--- config.mk ---
export PLATFORM = ihp-sg13g2
export DESIGN_NAME = pconfigp_bank
export DESIGN_NICKNAME = d
export VERILOG_FILES = /design/src/rtl/pconfigp_bank.sv
export SDC_FILE = /design/constraint.sdc
export NUM_CORES = 1
export LEC_CHECK = 0
export ABC_AREA = 1
export BUFFER_PORTS_ARGS = -buffer_cell sg13g2_buf_2
export CORE_MARGIN = 20
export CORE_UTILIZATION = 54
export DETAILED_ROUTE_END_ITERATION = 12
export PLACE_DENSITY = 0.81
export SLEW_MARGIN = 30
export SYNTH_ARGS = -nofsm -noshare
export SYNTH_HDL_FRONTEND = slang
export SYNTH_SLANG_ARGS = --single-unit
--- constraint.sdc ---
create_clock -name clk -period 1.1 [get_ports clk]
set_input_delay 0.33 -clock clk [delete_from_list [all_inputs] [get_ports clk]]
set_output_delay 0.33 -clock clk [all_outputs]
set_load 0.01 [all_outputs]
--- src/rtl/pconfigp_bank.sv ---
// Bank of NREG parity-protected config registers behind one addressed uP port.
// Optional background parity scrubber enabled by defining PCFGB_SCRUB_EN.
module pconfigp_bank #(
  parameter int WIDTH = 8,
  parameter int NREG = 4,
  parameter int ADDRW = 2,
  parameter logic [WIDTH-1:0] RESET_VALUE = {WIDTH{1'b0}}
) (
  input  logic                  clk,
  input  logic                  rst,
  input  logic                  upen,
  input  logic                  upws,
  input  logic [ADDRW-1:0]      upa,
  input  logic [WIDTH-1:0]      updi,
  output logic [WIDTH-1:0]      updo,
  output logic                  upack,
  output logic [NREG*WIDTH-1:0] out,
  input  logic                  par_dis,
  output logic [NREG-1:0]       par_err,
  input  logic                  err_clr,
  output logic                  err_sticky,
  output logic [ADDRW-1:0]      err_addr
);

  function automatic logic parity_f(input logic [WIDTH-1:0] d);
    return ^d;
  endfunction

  localparam logic             RESET_PAR = ^RESET_VALUE;
  localparam logic [ADDRW:0]   NREG_W    = (ADDRW+1)'(NREG);

  logic [WIDTH-1:0] regs_r [NREG];
  logic [NREG-1:0]  par_r;
  logic [WIDTH-1:0] updo_r;
  logic             upack_r;
  logic             err_sticky_r;
  logic [ADDRW-1:0] err_addr_r;

  logic             in_range_s;
  logic             wr_en_s;
  logic             rd_en_s;
  logic [WIDTH-1:0] rd_data_s;
  logic [NREG-1:0]  par_err_s;
  logic             det_s;
  logic [ADDRW-1:0] det_idx_s;

  assign in_range_s = ({1'b0, upa} < NREG_W);
  assign wr_en_s    = upen & upws & in_range_s;
  assign rd_en_s    = upen & ~upws & in_range_s;

  // Register file and parity bits; par_dis freezes parity for error injection.
  always_ff @(posedge clk) begin
    if (rst) begin
      for (int i = 0; i < NREG; i++) begin
        regs_r[i] <= RESET_VALUE;
        par_r[i]  <= RESET_PAR;
      end
    end else begin
      for (int i = 0; i < NREG; i++) begin
        if (wr_en_s && (upa == ADDRW'(i))) begin
          regs_r[i] <= updi;
          if (!par_dis) begin
            par_r[i] <= parity_f(updi);
          end
        end
      end
    end
  end

  // Read mux; out-of-range addresses match no register and yield zero.
  always_comb begin
    rd_data_s = {WIDTH{1'b0}};
    for (int i = 0; i < NREG; i++) begin
      rd_data_s = (upa == ADDRW'(i)) ? regs_r[i] : rd_data_s;
    end
  end

  // Live parity check per register.
  always_comb begin
    par_err_s = {NREG{1'b0}};
    for (int i = 0; i < NREG; i++) begin
      par_err_s[i] = par_r[i] ^ parity_f(regs_r[i]);
    end
  end

`ifdef PCFGB_SCRUB_EN
  logic [ADDRW-1:0] scan_r;

  // Scan index walks 0..NREG-1 one step per cycle.
  always_ff @(posedge clk) begin
    if (rst) begin
      scan_r <= {ADDRW{1'b0}};
    end else if (scan_r == ADDRW'(NREG-1)) begin
      scan_r <= {ADDRW{1'b0}};
    end else begin
      scan_r <= scan_r + {{(ADDRW-1){1'b0}}, 1'b1};
    end
  end

  // Check only the scanned register, skipped when it is being rewritten.
  always_comb begin
    det_s     = 1'b0;
    det_idx_s = scan_r;
    for (int i = 0; i < NREG; i++) begin
      if (scan_r == ADDRW'(i)) begin
        det_s = par_err_s[i] & ~(wr_en_s && (upa == scan_r));
      end else begin
        det_s = det_s;
      end
    end
  end
`else
  // Any live error detects; lowest erroring index is reported.
  always_comb begin
    det_s     = |par_err_s;
    det_idx_s = {ADDRW{1'b0}};
    for (int i = NREG-1; i >= 0; i--) begin
      if (par_err_s[i]) begin
        det_idx_s = ADDRW'(i);
      end else begin
        det_idx_s = det_idx_s;
      end
    end
  end
`endif

  // Sticky error capture; a detection in the same cycle as err_clr wins.
  always_ff @(posedge clk) begin
    if (rst) begin
      err_sticky_r <= 1'b0;
      err_addr_r   <= {ADDRW{1'b0}};
    end else if (det_s && (!err_sticky_r || err_clr)) begin
      err_sticky_r <= 1'b1;
      err_addr_r   <= det_idx_s;
    end else if (err_clr) begin
      err_sticky_r <= 1'b0;
    end
  end

  // Access acknowledge and registered read data.
  always_ff @(posedge clk) begin
    if (rst) begin
      upack_r <= 1'b0;
      updo_r  <= {WIDTH{1'b0}};
    end else begin
      upack_r <= upen;
      updo_r  <= rd_en_s ? rd_data_s : {WIDTH{1'b0}};
    end
  end

  for (genvar g = 0; g < NREG; g++) begin : g_out
    assign out[g*WIDTH +: WIDTH] = regs_r[g];
  end

  assign updo       = updo_r;
  assign upack      = upack_r;
  assign par_err    = par_err_s;
  assign err_sticky = err_sticky_r;
  assign err_addr   = err_addr_r;

endmodule

Word level (Yosys, flattened, before mapping)
Memories as Yosys holds them, arrays and structs flattened.
Index checks and enable logic that the tools add are counted.
W data, S select, Z words.

word-level totals
  register bits after elaboration = 16
  bits in writable memories = 32
  input port bits = 16
  output and inout port bits = 48
  word-level logic and storage cells = 73
  memories = 1

cells by class
  equal/unequal tests = 3
  multiplexer cells = 28
  bitwise gates (word level) = 13
  reductions and logical operators = 20

memory list
  memory  depth  bits a word  read ports  clocked after memory_dff  wr ports  RTL line  source
  regs_r  4      8            4           0                         4         32        logic [WIDTH-1:0] regs_r [NREG];

operators by type and width
  operator              number
  $mux W8               8
  $reduce_xor A8 Y1     5
  $mux W1               16
  $mux W2               4
  $reduce_and A2 Y1     4
  $logic_and A1 B1 Y1   5
  $eq A2 B2 Y1 const B  2
  $or A1 B1 Y1          4
  $reduce_or A4 Y1      1
  $xor A1 B1 Y1         4
  $not A1 Y1            3
  $and A1 B1 Y1         2
  $eq A2 B1 Y1 const B  1
  $logic_not A2 Y1      1
  $reduce_bool A2 Y1    1
  $reduce_or A2 Y1      1
  $logic_not A1 Y1      1
  $logic_or A1 B1 Y1    1

Longest topological paths before layout
Gate-level depths: netlist (run 1).
An unclocked memory read counts as a cell.

  word-level depth = 7
  gate-level depth with buffers = 13
  gate-level depth less buffers = 13

Worst setup path before layout (run 1)
Ideal clock, no wire load.

  path kind = register to output
  start = memory regs_r[2][5] (netlist: regs_r[0][21])
  end = output port par_err[2]
  data arrival time = 748 ps
  required time = 770 ps
  setup slack = 22 ps
  stages on the path, launching flop included = 8
  path buffers = 0
  cell sequence = dfrbpq_1 > xor2_1 > nand2_2 > nand2_1 > nand2_2 > nand2_2 > xnor2_1 > inv_1

RTL lines
  element             RTL line  source
  start: declaration  32
  end: declaration    19        output logic [NREG-1:0] par_err,

==> flow_summary.yaml, run 1 <==
detailed_routing:
  vias: 2445
  finalWirelength_um: 10500
  wire_per_inst_um: 22.1
  dr.pass1.iters: 4
  drt_iter0_markers: 145
  ant_nets: 0
  via_per_inst: 5.15
  drc: 0
worst_hold_path:
  min_from: "upen"
  hp-class: "in2reg"
place:
  gp_congestion: 0.528
  hpwl_um: 8320
  postPlaceCellArea_mm2: 0.00587
  place_inst: 452
  numPortBuffers: 63
status:
  violations: "setup timing"
  status: "finished, violations left"
synthesis:
  syn_avg_cell_area_um2: 15.4
  netlist_area_mm2: 0.00460
  ys_seq_elements: 48
  yosysWarnings: 1
  yosysUniqueCellTypes: 19
  synthCells: 299
  yosysSeqAreaShare_pct: 51.1
worst_setup_path:
  path_max_fanout: 2
  cp.arrival_ps: 1070
  crit_chain: "xnor2_1 > inv_1 > nand2_2 > nand2_2 > nand2_2 > nand2_2 > xnor2_1 > inv_1 > buf_2"
  start_kind: "flop"
  cp.required_ps: 770
  crit_top_cell: "nand2_2"
  r2r-start: "regs_r[0][19]$_SDFFCE_PN0P_"
  crit_type: "reg2out"
  rrSetupSlack_ps: -180
  endpoint_kind: "output port"
  path_depth: 9
  setup.worst_path.end: "par_err[2]"
  cp_top_family: "XOR/XNOR gates"
  path_buf_inv: 3
  critPathMaxStageDelay_ps: 190
  crit_start: "regs_r[0][19]$_SDFFCE_PN0P_"
  crit_slowest_cell: "dfrbpq_2"
  worstRegToRegCells: 14
  reg2reg_to: "err_addr[0]$_SDFFE_PP0P_"
cells_and_area:
  layout_commonest_cell: "buf_2"
  drive_gt1_share_pct: 28.0
  fin_nets: 493
  mostFrequentLayoutCells: "buf_2 (68), nand2_1 (58), tiehi (48), buf_1 (48), o21ai_1 (36)"
  syn_to_final_growth_pct: 35.3
  num_antenna_cells: 0
  final_area_mm2: 0.00623
  fin_cells: 475
sta:
  period_needed_ps: 1400
  rsz0062_at_grt: "true"
  drv_fanout: 0
  fmax_ghz: 0.715
  worstMarginPinSlew_ps: 300
  finalSetupViolCount: 7
  relSlewSlack_pct: 88.1
  period_share_pct: 127
  slew_violations: 0
  hold_violations: 0
  holdWs_ps: 268
  setup_ws_ps: -299
  setup-tns-final_ps: -1450
  fin_skew_ps: 6.14
floorplanning:
  chipWidth_um: 132
  core_mm2: 0.00797
  num_rows: 23
  die_h_um: 132
  ioPinCount: 64
  start_util_pct: 57.7
  die-area_mm2: 0.0175
  taps: 0
global_route:
  grt_pass1_wl_um: 15800
  grt_max_degree: 9
  grt_usage_pct: 8.24
  grt_pass1_vias: 2414
  antenna_found_initial: 0
  grt.overflow.total: 0
clock_tree:
  cts_made_buffers: 9
  worstSkewPairLatency_ps: 230
  clockRootBuffer: "buf_4"
  h-tree-depth: 3
  cts-hold-fix-buffers: 0
  cts_tree: "done"
  clkTransAtPathRegs_ps: 50
  cts.sinks: 48
  cts_buffer_depth: 2
power_and_ir_drop:
  seq_power_share_pct: 67.8
  clockPowerShare_pct: 18.2
  powerDensity_mw_per_mm2: 580
  p_switching_uw: 667
  p_int_uw: 2940
  ir_worst_vdd_mv: 6.56
  pwr-share-comb_pct: 13.9
  p_leak_uw: 0.147
  swShare_pct: 18.5
job:
  cap_violations: 0
==> worst min-delay path by stage <==
| stage | to | cells past startpoint |
|---|---|---|
| 2_1_floorplan | err_addr[1]$_SDFFE_PP0P_ | 2 |
| 3_3_place_gp | err_addr[1]$_SDFFE_PP0P_ | 2 |
| 3_5_place_dp | err_addr[1]$_SDFFE_PP0P_ | 2 |
| 4_1_cts | upack$_SDFF_PP0_ | 2 |
| 5_1_grt | upack$_SDFF_PP0_ | 2 |
| 6_report | upack$_SDFF_PP0_ | 2 |
==> registers in the layout, indices dropped and copies added (netlist names) <==
name and cells:
updo 8, err_addr 2, par_r 4, upack 1, err_sticky 1, regs_r 32
==> cells by family (layout without fill, tap and decap cells) <==
family	Yosys count	count (layout)	share of synthesized area, %
simple gates	114	114	19.9
compound gates	65	65	13.4
flops	48	48	51.1
buf+inv	36	165	4.34
xor+xnor	35	35	11.0
other cells	1	48	0.158
==> layout make-up <==
type	count	area (µm²)
Inverter	35	196
Sequential cell	48	2380
Fill cell	350	1750
Clock buffer	9	131
Timing Repair Buffer	121	1070
Multi-Input combinational cell	214	2100
Tie cell	48	348
==> routing by layer <==
layer   up-vias  global-route usage (%)  wire, µm
Metal5        -                       0         0
Metal2     1062                    22.6      5980
Metal1     1313                       -         -
Metal4        0                   0.161       333
Metal3       70                    11.7      4190
==> timing repair <==
item / CTS / global route
gates resized for setup: 17 / 22
endpoints found under the setup margin: 7 / 7
setup buffers: 14 / 6
pin swaps: 13 / 21
==> cells in the mapped netlist <==
cell | n | share of area (%)
nor2_1 | 9 | 1.4
dfrbpq_1 | 48 | 51
xnor2_1 | 25 | 7.9
o21ai_1 | 36 | 7.1
nand2_2 | 11 | 2.6
nand2b_1 | 3 | 0.59
buf_1 | 1 | 0.16
xor2_1 | 10 | 3.2
nor2b_2 | 1 | 0.28
inv_1 | 34 | 4.0
nand3_1 | 10 | 2.0
inv_2 | 1 | 0.16
tiehi | 1 | 0.16
nor2_2 | 3 | 0.71
nand2_1 | 72 | 11
nor2b_1 | 2 | 0.39
a21oi_1 | 13 | 2.6
a22oi_1 | 16 | 3.8
nor3_1 | 3 | 0.59
==> metrics by stage <==
step | total power (µW) | util [%] | setup slack [ps]
finish | 3610 | 78.1 | -299
global route | 3720 | 78.1 | -398
global placement | 2900 | 73.6 | -32.8
floorplan | 2740 | - | 22.3
detailed placement | 2910 | 73.6 | -92.9
CTS | 3580 | 76.6 | -284
==> power groups by stage <==
| stage | sequential, µW | clock [µW] | combinational [µW] |
|---|---|---|---|
| floorplan | 2490 | 0 | 247 |
| global placement | 2470 | 0 | 424 |
| detailed placement | 2480 | 0 | 434 |
| CTS | 2450 | 674 | 454 |
| global route | 2450 | 719 | 550 |
| finish | 2450 | 658 | 503 |
No activity file was read; power rests on OpenSTA's default activity.
==> inputs of run 2 (changes only) <==
--- a/config.mk
+++ b/config.mk
@@ -8,9 +8,9 @@
 export ABC_AREA = 1
 export BUFFER_PORTS_ARGS = -buffer_cell sg13g2_buf_2
 export CORE_MARGIN = 20
-export CORE_UTILIZATION = 54
+export CORE_UTILIZATION = 45
 export DETAILED_ROUTE_END_ITERATION = 12
-export PLACE_DENSITY = 0.81
+export PLACE_DENSITY = 0.69
 export SLEW_MARGIN = 30
 export SYNTH_ARGS = -nofsm -noshare
 export SYNTH_HDL_FRONTEND = slang
==> flow_summary.yaml, run 2 (same netlist as run 1, synthesis figures left out) <==
floorplanning:
  taps: 0
  die_h_um: 141
  core_mm2: 0.00991
  ioPinCount: 64
  chipWidth_um: 141
  num_rows: 26
  die-area_mm2: 0.0199
  start_util_pct: 46.4
sta:
  slew_violations: 0
  relSlewSlack_pct: 86.3
  period_share_pct: 127
  period_needed_ps: 1390
  worstMarginPinSlew_ps: 344
  finalSetupViolCount: 7
  fin_skew_ps: 5.84
  rsz0062_at_grt: "true"
  drv_fanout: 0
  fmax_ghz: 0.718
  setup_ws_ps: -293
  hold_violations: 0
power_and_ir_drop:
  powerDensity_mw_per_mm2: 581
  p_leak_uw: 0.258
  ir_worst_vdd_mv: 9.01
detailed_routing:
  finalWirelength_um: 10400
  wl_metal4_um: 204
  drc: 0
  ant_nets: 0
  via_per_inst: 4.88
  maxUsedRoutingLayer: "Metal5"
  dr.pass1.iters: 4
  vias: 2339
  drt-metal2-wl_um: 5840
  drt_iter0_markers: 99
  wl_metal3_um: 4330
  wire_per_inst_um: 21.7
place:
  gp_congestion: 0.500
  numPortBuffers: 63
  postPlaceCellArea_mm2: 0.00594
  hpwl_um: 8660
worst_hold_path:
  hp-class: "in2reg"
clock_tree:
  cts_made_buffers: 9
  cts.sinks: 48
  clockRootBuffer: "buf_4"
  clkTransAtPathRegs_ps: 50
  worstSkewPairLatency_ps: 230
  h-tree-depth: 3
  cts_buffer_depth: 2
  cts_tree: "done"
cells_and_area:
  syn_to_final_growth_pct: 34.8
  drive_gt1_share_pct: 25.7
  num_antenna_cells: 0
  mostFrequentLayoutCells: "buf_2 (67), nand2_1 (58), buf_1 (55)"
  fin_nets: 497
  max_flop_register: "regs_r"
  final_area_mm2: 0.00620
  layout_commonest_cell: "buf_2"
  post-route-util_pct: 62.6
  largest_reg_flops: 32
  n_fill_cell: 546
worst_setup_path:
  cp.arrival_ps: 1060
  rrSetupSlack_ps: -130
  path_max_fanout: 4
  cp.required_ps: 770
  endpoint_kind: "output port"
  start_kind: "flop"
  crit_type: "reg2out"
status:
  status: "finished, violations left"
  violations: "setup timing"
global_route:
  grt_pass1_wl_um: 15500
  antenna_found_initial: 0
  grt_pass1_vias: 2357
  grt_max_degree: 9
  grt_usage_pct: 7.22
  grt.overflow.total: 0
job:
  cap_violations: 0
-- run 2: changes by cell type in the layout (fill, tap and decap cells not counted), sizes merged --
cell / change
buf: +4
-- run 2: repair_timing --
action / CTS / global route
setup buffers: 6 / 0
hold buffers: 0 / 0
setup endpoints to repair: 7 / 8
pin swaps: 12 / 18
gates resized for setup: 14 / 15
-- run 2: cell type report --
class | count | area, µm² | area share [%]
clock buffer | 9 | 131 | 2.11
inverter | 35 | 196 | 3.16
multi-input combinational | 214 | 2090 | 33.8
sequential | 48 | 2370 | 38.3
tie | 48 | 348 | 5.62
timing repair buffer | 125 | 1060 | 17.1
-- run 2: per-layer routing --
| layer | GRT usage, % | vias up |
|---|---|---|
| Metal3 | 10.7 | 34 |
| Metal5 | 0 | - |
| Metal1 | - | 1322 |
| Metal2 | 19.2 | 981 |
| Metal4 | 0 | 2 |
-- run 2: stage by stage --
stage	hold WS [ps]	total power [µW]	std cells	TNS, ps	worst slack [ps]
global placement	278	2920	465	-599	-55.6
detailed placement	280	2930	465	-2030	-83.6
floorplan	290	2740	346	0	22.3
finish	284	3600	479	-1350	-293
CTS	272	3610	480	-1410	-298
global route	261	3740	479	-2020	-385
-- run 2: worst max-delay path, cell delays in order, from the launching register on --
cell and delay (ps):
dfrbpq_2 220, xnor2_1 140, xnor2_1 160, nand2_2 80, nand3_1 60, nand2_2 80, buf_2 100
-- run 2: final timing paths --
| check | startpoint | endpoint | depth (start not counted) |
|---|---|---|---|
| max | regs_r[0][27]$_SDFFCE_PN0P_ | par_err[3] | 6 |
| min reg2reg | err_addr[1]$_SDFFE_PP0P_ | err_addr[1]$_SDFFE_PP0P_ | 2 |
| max reg2reg | regs_r[0][18]$_SDFFCE_PN0P_ | err_addr[0]$_SDFFE_PP0P_ | 13 |
| min | updi[1] | regs_r[0][1]$_SDFFCE_PN0P_ | 3 |
-- run 2: where the power goes --
group	internal, µW	total (µW)	switching, µW
combinational	206	490	283
sequential	2430	2450	19.3
clock	301	667	366
==> inputs of run 3 (changes only) <==
--- a/config.mk
+++ b/config.mk
@@ -5,7 +5,6 @@
 export SDC_FILE = /design/constraint.sdc
 export NUM_CORES = 1
 export LEC_CHECK = 0
-export ABC_AREA = 1
 export BUFFER_PORTS_ARGS = -buffer_cell sg13g2_buf_2
 export CORE_MARGIN = 20
 export CORE_UTILIZATION = 45
==> flow_summary.yaml, run 3 <==
clock_tree:
  cts-hold-fix-buffers: 0
  cts.sinks: 48
  clockRootBuffer: "buf_4"
  h-tree-depth: 3
  cts_tree: "done"
  worstSkewPairLatency_ps: 230
  cts_made_buffers: 9
  clkTransAtPathRegs_ps: 50
  cts_buffer_depth: 2
worst_setup_path:
  cp.arrival_ps: 1180
  critPathMaxStageDelay_ps: 190
  crit_slowest_cell: "dfrbpq_1"
  path_buf_inv: 2
  crit_top_cell: "xnor2_1"
  path_max_fanout: 2
  crit_chain: "xnor2_1 > xnor2_1 > xnor2_1 > xnor2_1 > inv_1 > buf_2"
  start_kind: "flop"
  cp_top_family: "XOR/XNOR gates"
  crit_type: "reg2out"
  endpoint_kind: "output port"
  cp.required_ps: 770
power_and_ir_drop:
  p_int_uw: 3020
  ir_worst_vdd_mv: 10.8
  p_leak_uw: 0.223
  pwr-share-comb_pct: 13.0
  powerDensity_mw_per_mm2: 591
  swShare_pct: 17.9
  p_switching_uw: 658
  clockPowerShare_pct: 20.7
  seq_power_share_pct: 66.4
sta:
  fmax_ghz: 0.661
  fin_skew_ps: 5.00
  setup-tns-final_ps: -1710
  drv_fanout: 0
  hold_violations: 0
  period_share_pct: 138
  worstMarginPinSlew_ps: 206
  setup_ws_ps: -414
  rsz0062_at_grt: "true"
  slew_violations: 0
  relSlewSlack_pct: 91.8
  finalSetupViolCount: 7
  period_needed_ps: 1510
place:
  hpwl_um: 8910
  gp_congestion: 0.512
  postPlaceCellArea_mm2: 0.00595
  numPortBuffers: 63
synthesis:
  synthCells: 249
  synth-main-ff-cell: "dfrbpq_1"
  synth_most_common_cell: "nand2_1"
  yosysWarnings: 1
  synth_top_area_share_pct: 52.3
  syn_avg_cell_area_um2: 18.1
  yosysSeqAreaShare_pct: 52.3
  netlist_area_mm2: 0.00450
  ys_seq_elements: 48
  yosysUniqueCellTypes: 21
  synth_common_cells: "nand2_1 (68), dfrbpq_1 (48), xnor2_1 (37), a21oi_1 (35), inv_1 (9)"
  netlist_top_cells_area: "dfrbpq_1 (52%), xnor2_1 (12%), nand2_1 (11%), a21oi_1 (7.1%), mux4_1 (6.8%)"
  yosys.area.top_type: "dfrbpq_1"
cells_and_area:
  fin_nets: 460
  n_fill_cell: 507
  num_antenna_cells: 0
  max_flop_register: "regs_r"
  syn_to_final_growth_pct: 38.3
  drive_gt1_share_pct: 22.7
  largest_reg_flops: 32
  layout_commonest_cell: "buf_1"
  final_area_mm2: 0.00622
  post-route-util_pct: 66.3
  mostFrequentLayoutCells: "buf_1 (74), buf_2 (72), nand2_1 (67)"
floorplanning:
  taps: 0
  core_mm2: 0.00939
  start_util_pct: 47.9
  die-area_mm2: 0.0196
  chipWidth_um: 140
  die_h_um: 140
  ioPinCount: 64
  num_rows: 25
global_route:
  grt_pass1_wl_um: 16400
  grt_usage_pct: 7.71
  grt_max_degree: 9
  antenna_found_initial: 0
  grt_pass1_vias: 2397
  grt.overflow.total: 0
detailed_routing:
  vias: 2266
  via_per_inst: 5.05
  drc: 0
  dr.pass1.iters: 5
  ant_nets: 0
  drt_iter0_markers: 133
  finalWirelength_um: 10600
  wire_per_inst_um: 23.6
worst_hold_path:
  hp-class: "in2reg"
job:
  cap_violations: 0
status:
  violations: "setup timing"
  status: "finished, violations left"
## run 3: cell count changes after synthesis, moves of 5 or more
cell      delta
mux4_1       +8
nand2_2     -11
and2_1       +8
a22oi_1     -16
buf_1        +5
a221oi_1     +5
a21oi_1     +22
xor2_1       -8
inv_1       -25
o21ai_1     -35
xnor2_1     +12
nand3_1      -9
## run 3: cell families after synthesis
group | after synthesis | synth area share (%)
other | 1 | 0.161
AOI/OAI and AO/OA | 42 | 9.16
xor gates and xnor gates | 39 | 12.6
buffers and inverters | 16 | 2.26
muxes | 8 | 6.78
DFF | 48 | 52.3
and+or+nand+nor | 95 | 16.8
## run 3: power by group through the flow
stage	logic, µW	clock network [µW]	registers, µW
after global placement	426	0	2470
final	476	760	2440
after detailed placement	436	0	2470
after global routing	525	849	2440
after CTS	471	786	2440
after floorplan	231	0	2490
## run 3: per-layer routing
layer | vias up | global-route usage, % | routed length [µm]
Metal1 | 1222 | - | -
Metal2 | 989 | 20.2 | 5840
Metal3 | 51 | 11.7 | 4390
Metal4 | 4 | 0 | 323
Metal5 | - | 0 | 49
## run 3: cell type report
class	instances	area, µm²	share of cell area (%)
flip-flops and latches	48	2370	38.0
multi-input cells	184	2060	33.0
repair buffers	144	1220	19.6
tie cells	48	348	5.60
clock buffers	16	181	2.92
inverters	9	49.0	0.787
## run 3: path summary, 6_finish.rpt
path | to | from | slack [ps] | depth (start not counted)
setup / recovery | par_err[0] | regs_r[0][0]$_SDFFCE_PN0P_ | -410 | 6
hold / removal | regs_r[0][20]$_SDFFCE_PN0P_ | rst | 280 | 2
setup reg to reg | err_addr[0]$_SDFFE_PP0P_ | regs_r[0][0]$_SDFFCE_PN0P_ | -200 | 8
hold reg to reg | err_addr[0]$_SDFFE_PP0P_ | err_addr[0]$_SDFFE_PP0P_ | 320 | 2
## run 3: timing repair
action | in CTS | in global routing
setup buffers | 13 | 4
cloned | 0 | 0
endpoints found under the setup margin | 7 | 8
pin swaps | 14 | 7
gates resized for setup | 6 | 2
## run 3: stage by stage
step | cells | power (µW) | worst slack [ps] | hold WS [ps]
after floorplan | 296 | 2720 | -11.2 | 287
after CTS | 449 | 3700 | -443 | 262
after detailed placement | 424 | 2910 | -156 | 306
after global placement | 424 | 2900 | -126 | 285
final | 449 | 3680 | -414 | 278
after global routing | 449 | 3810 | -529 | 256
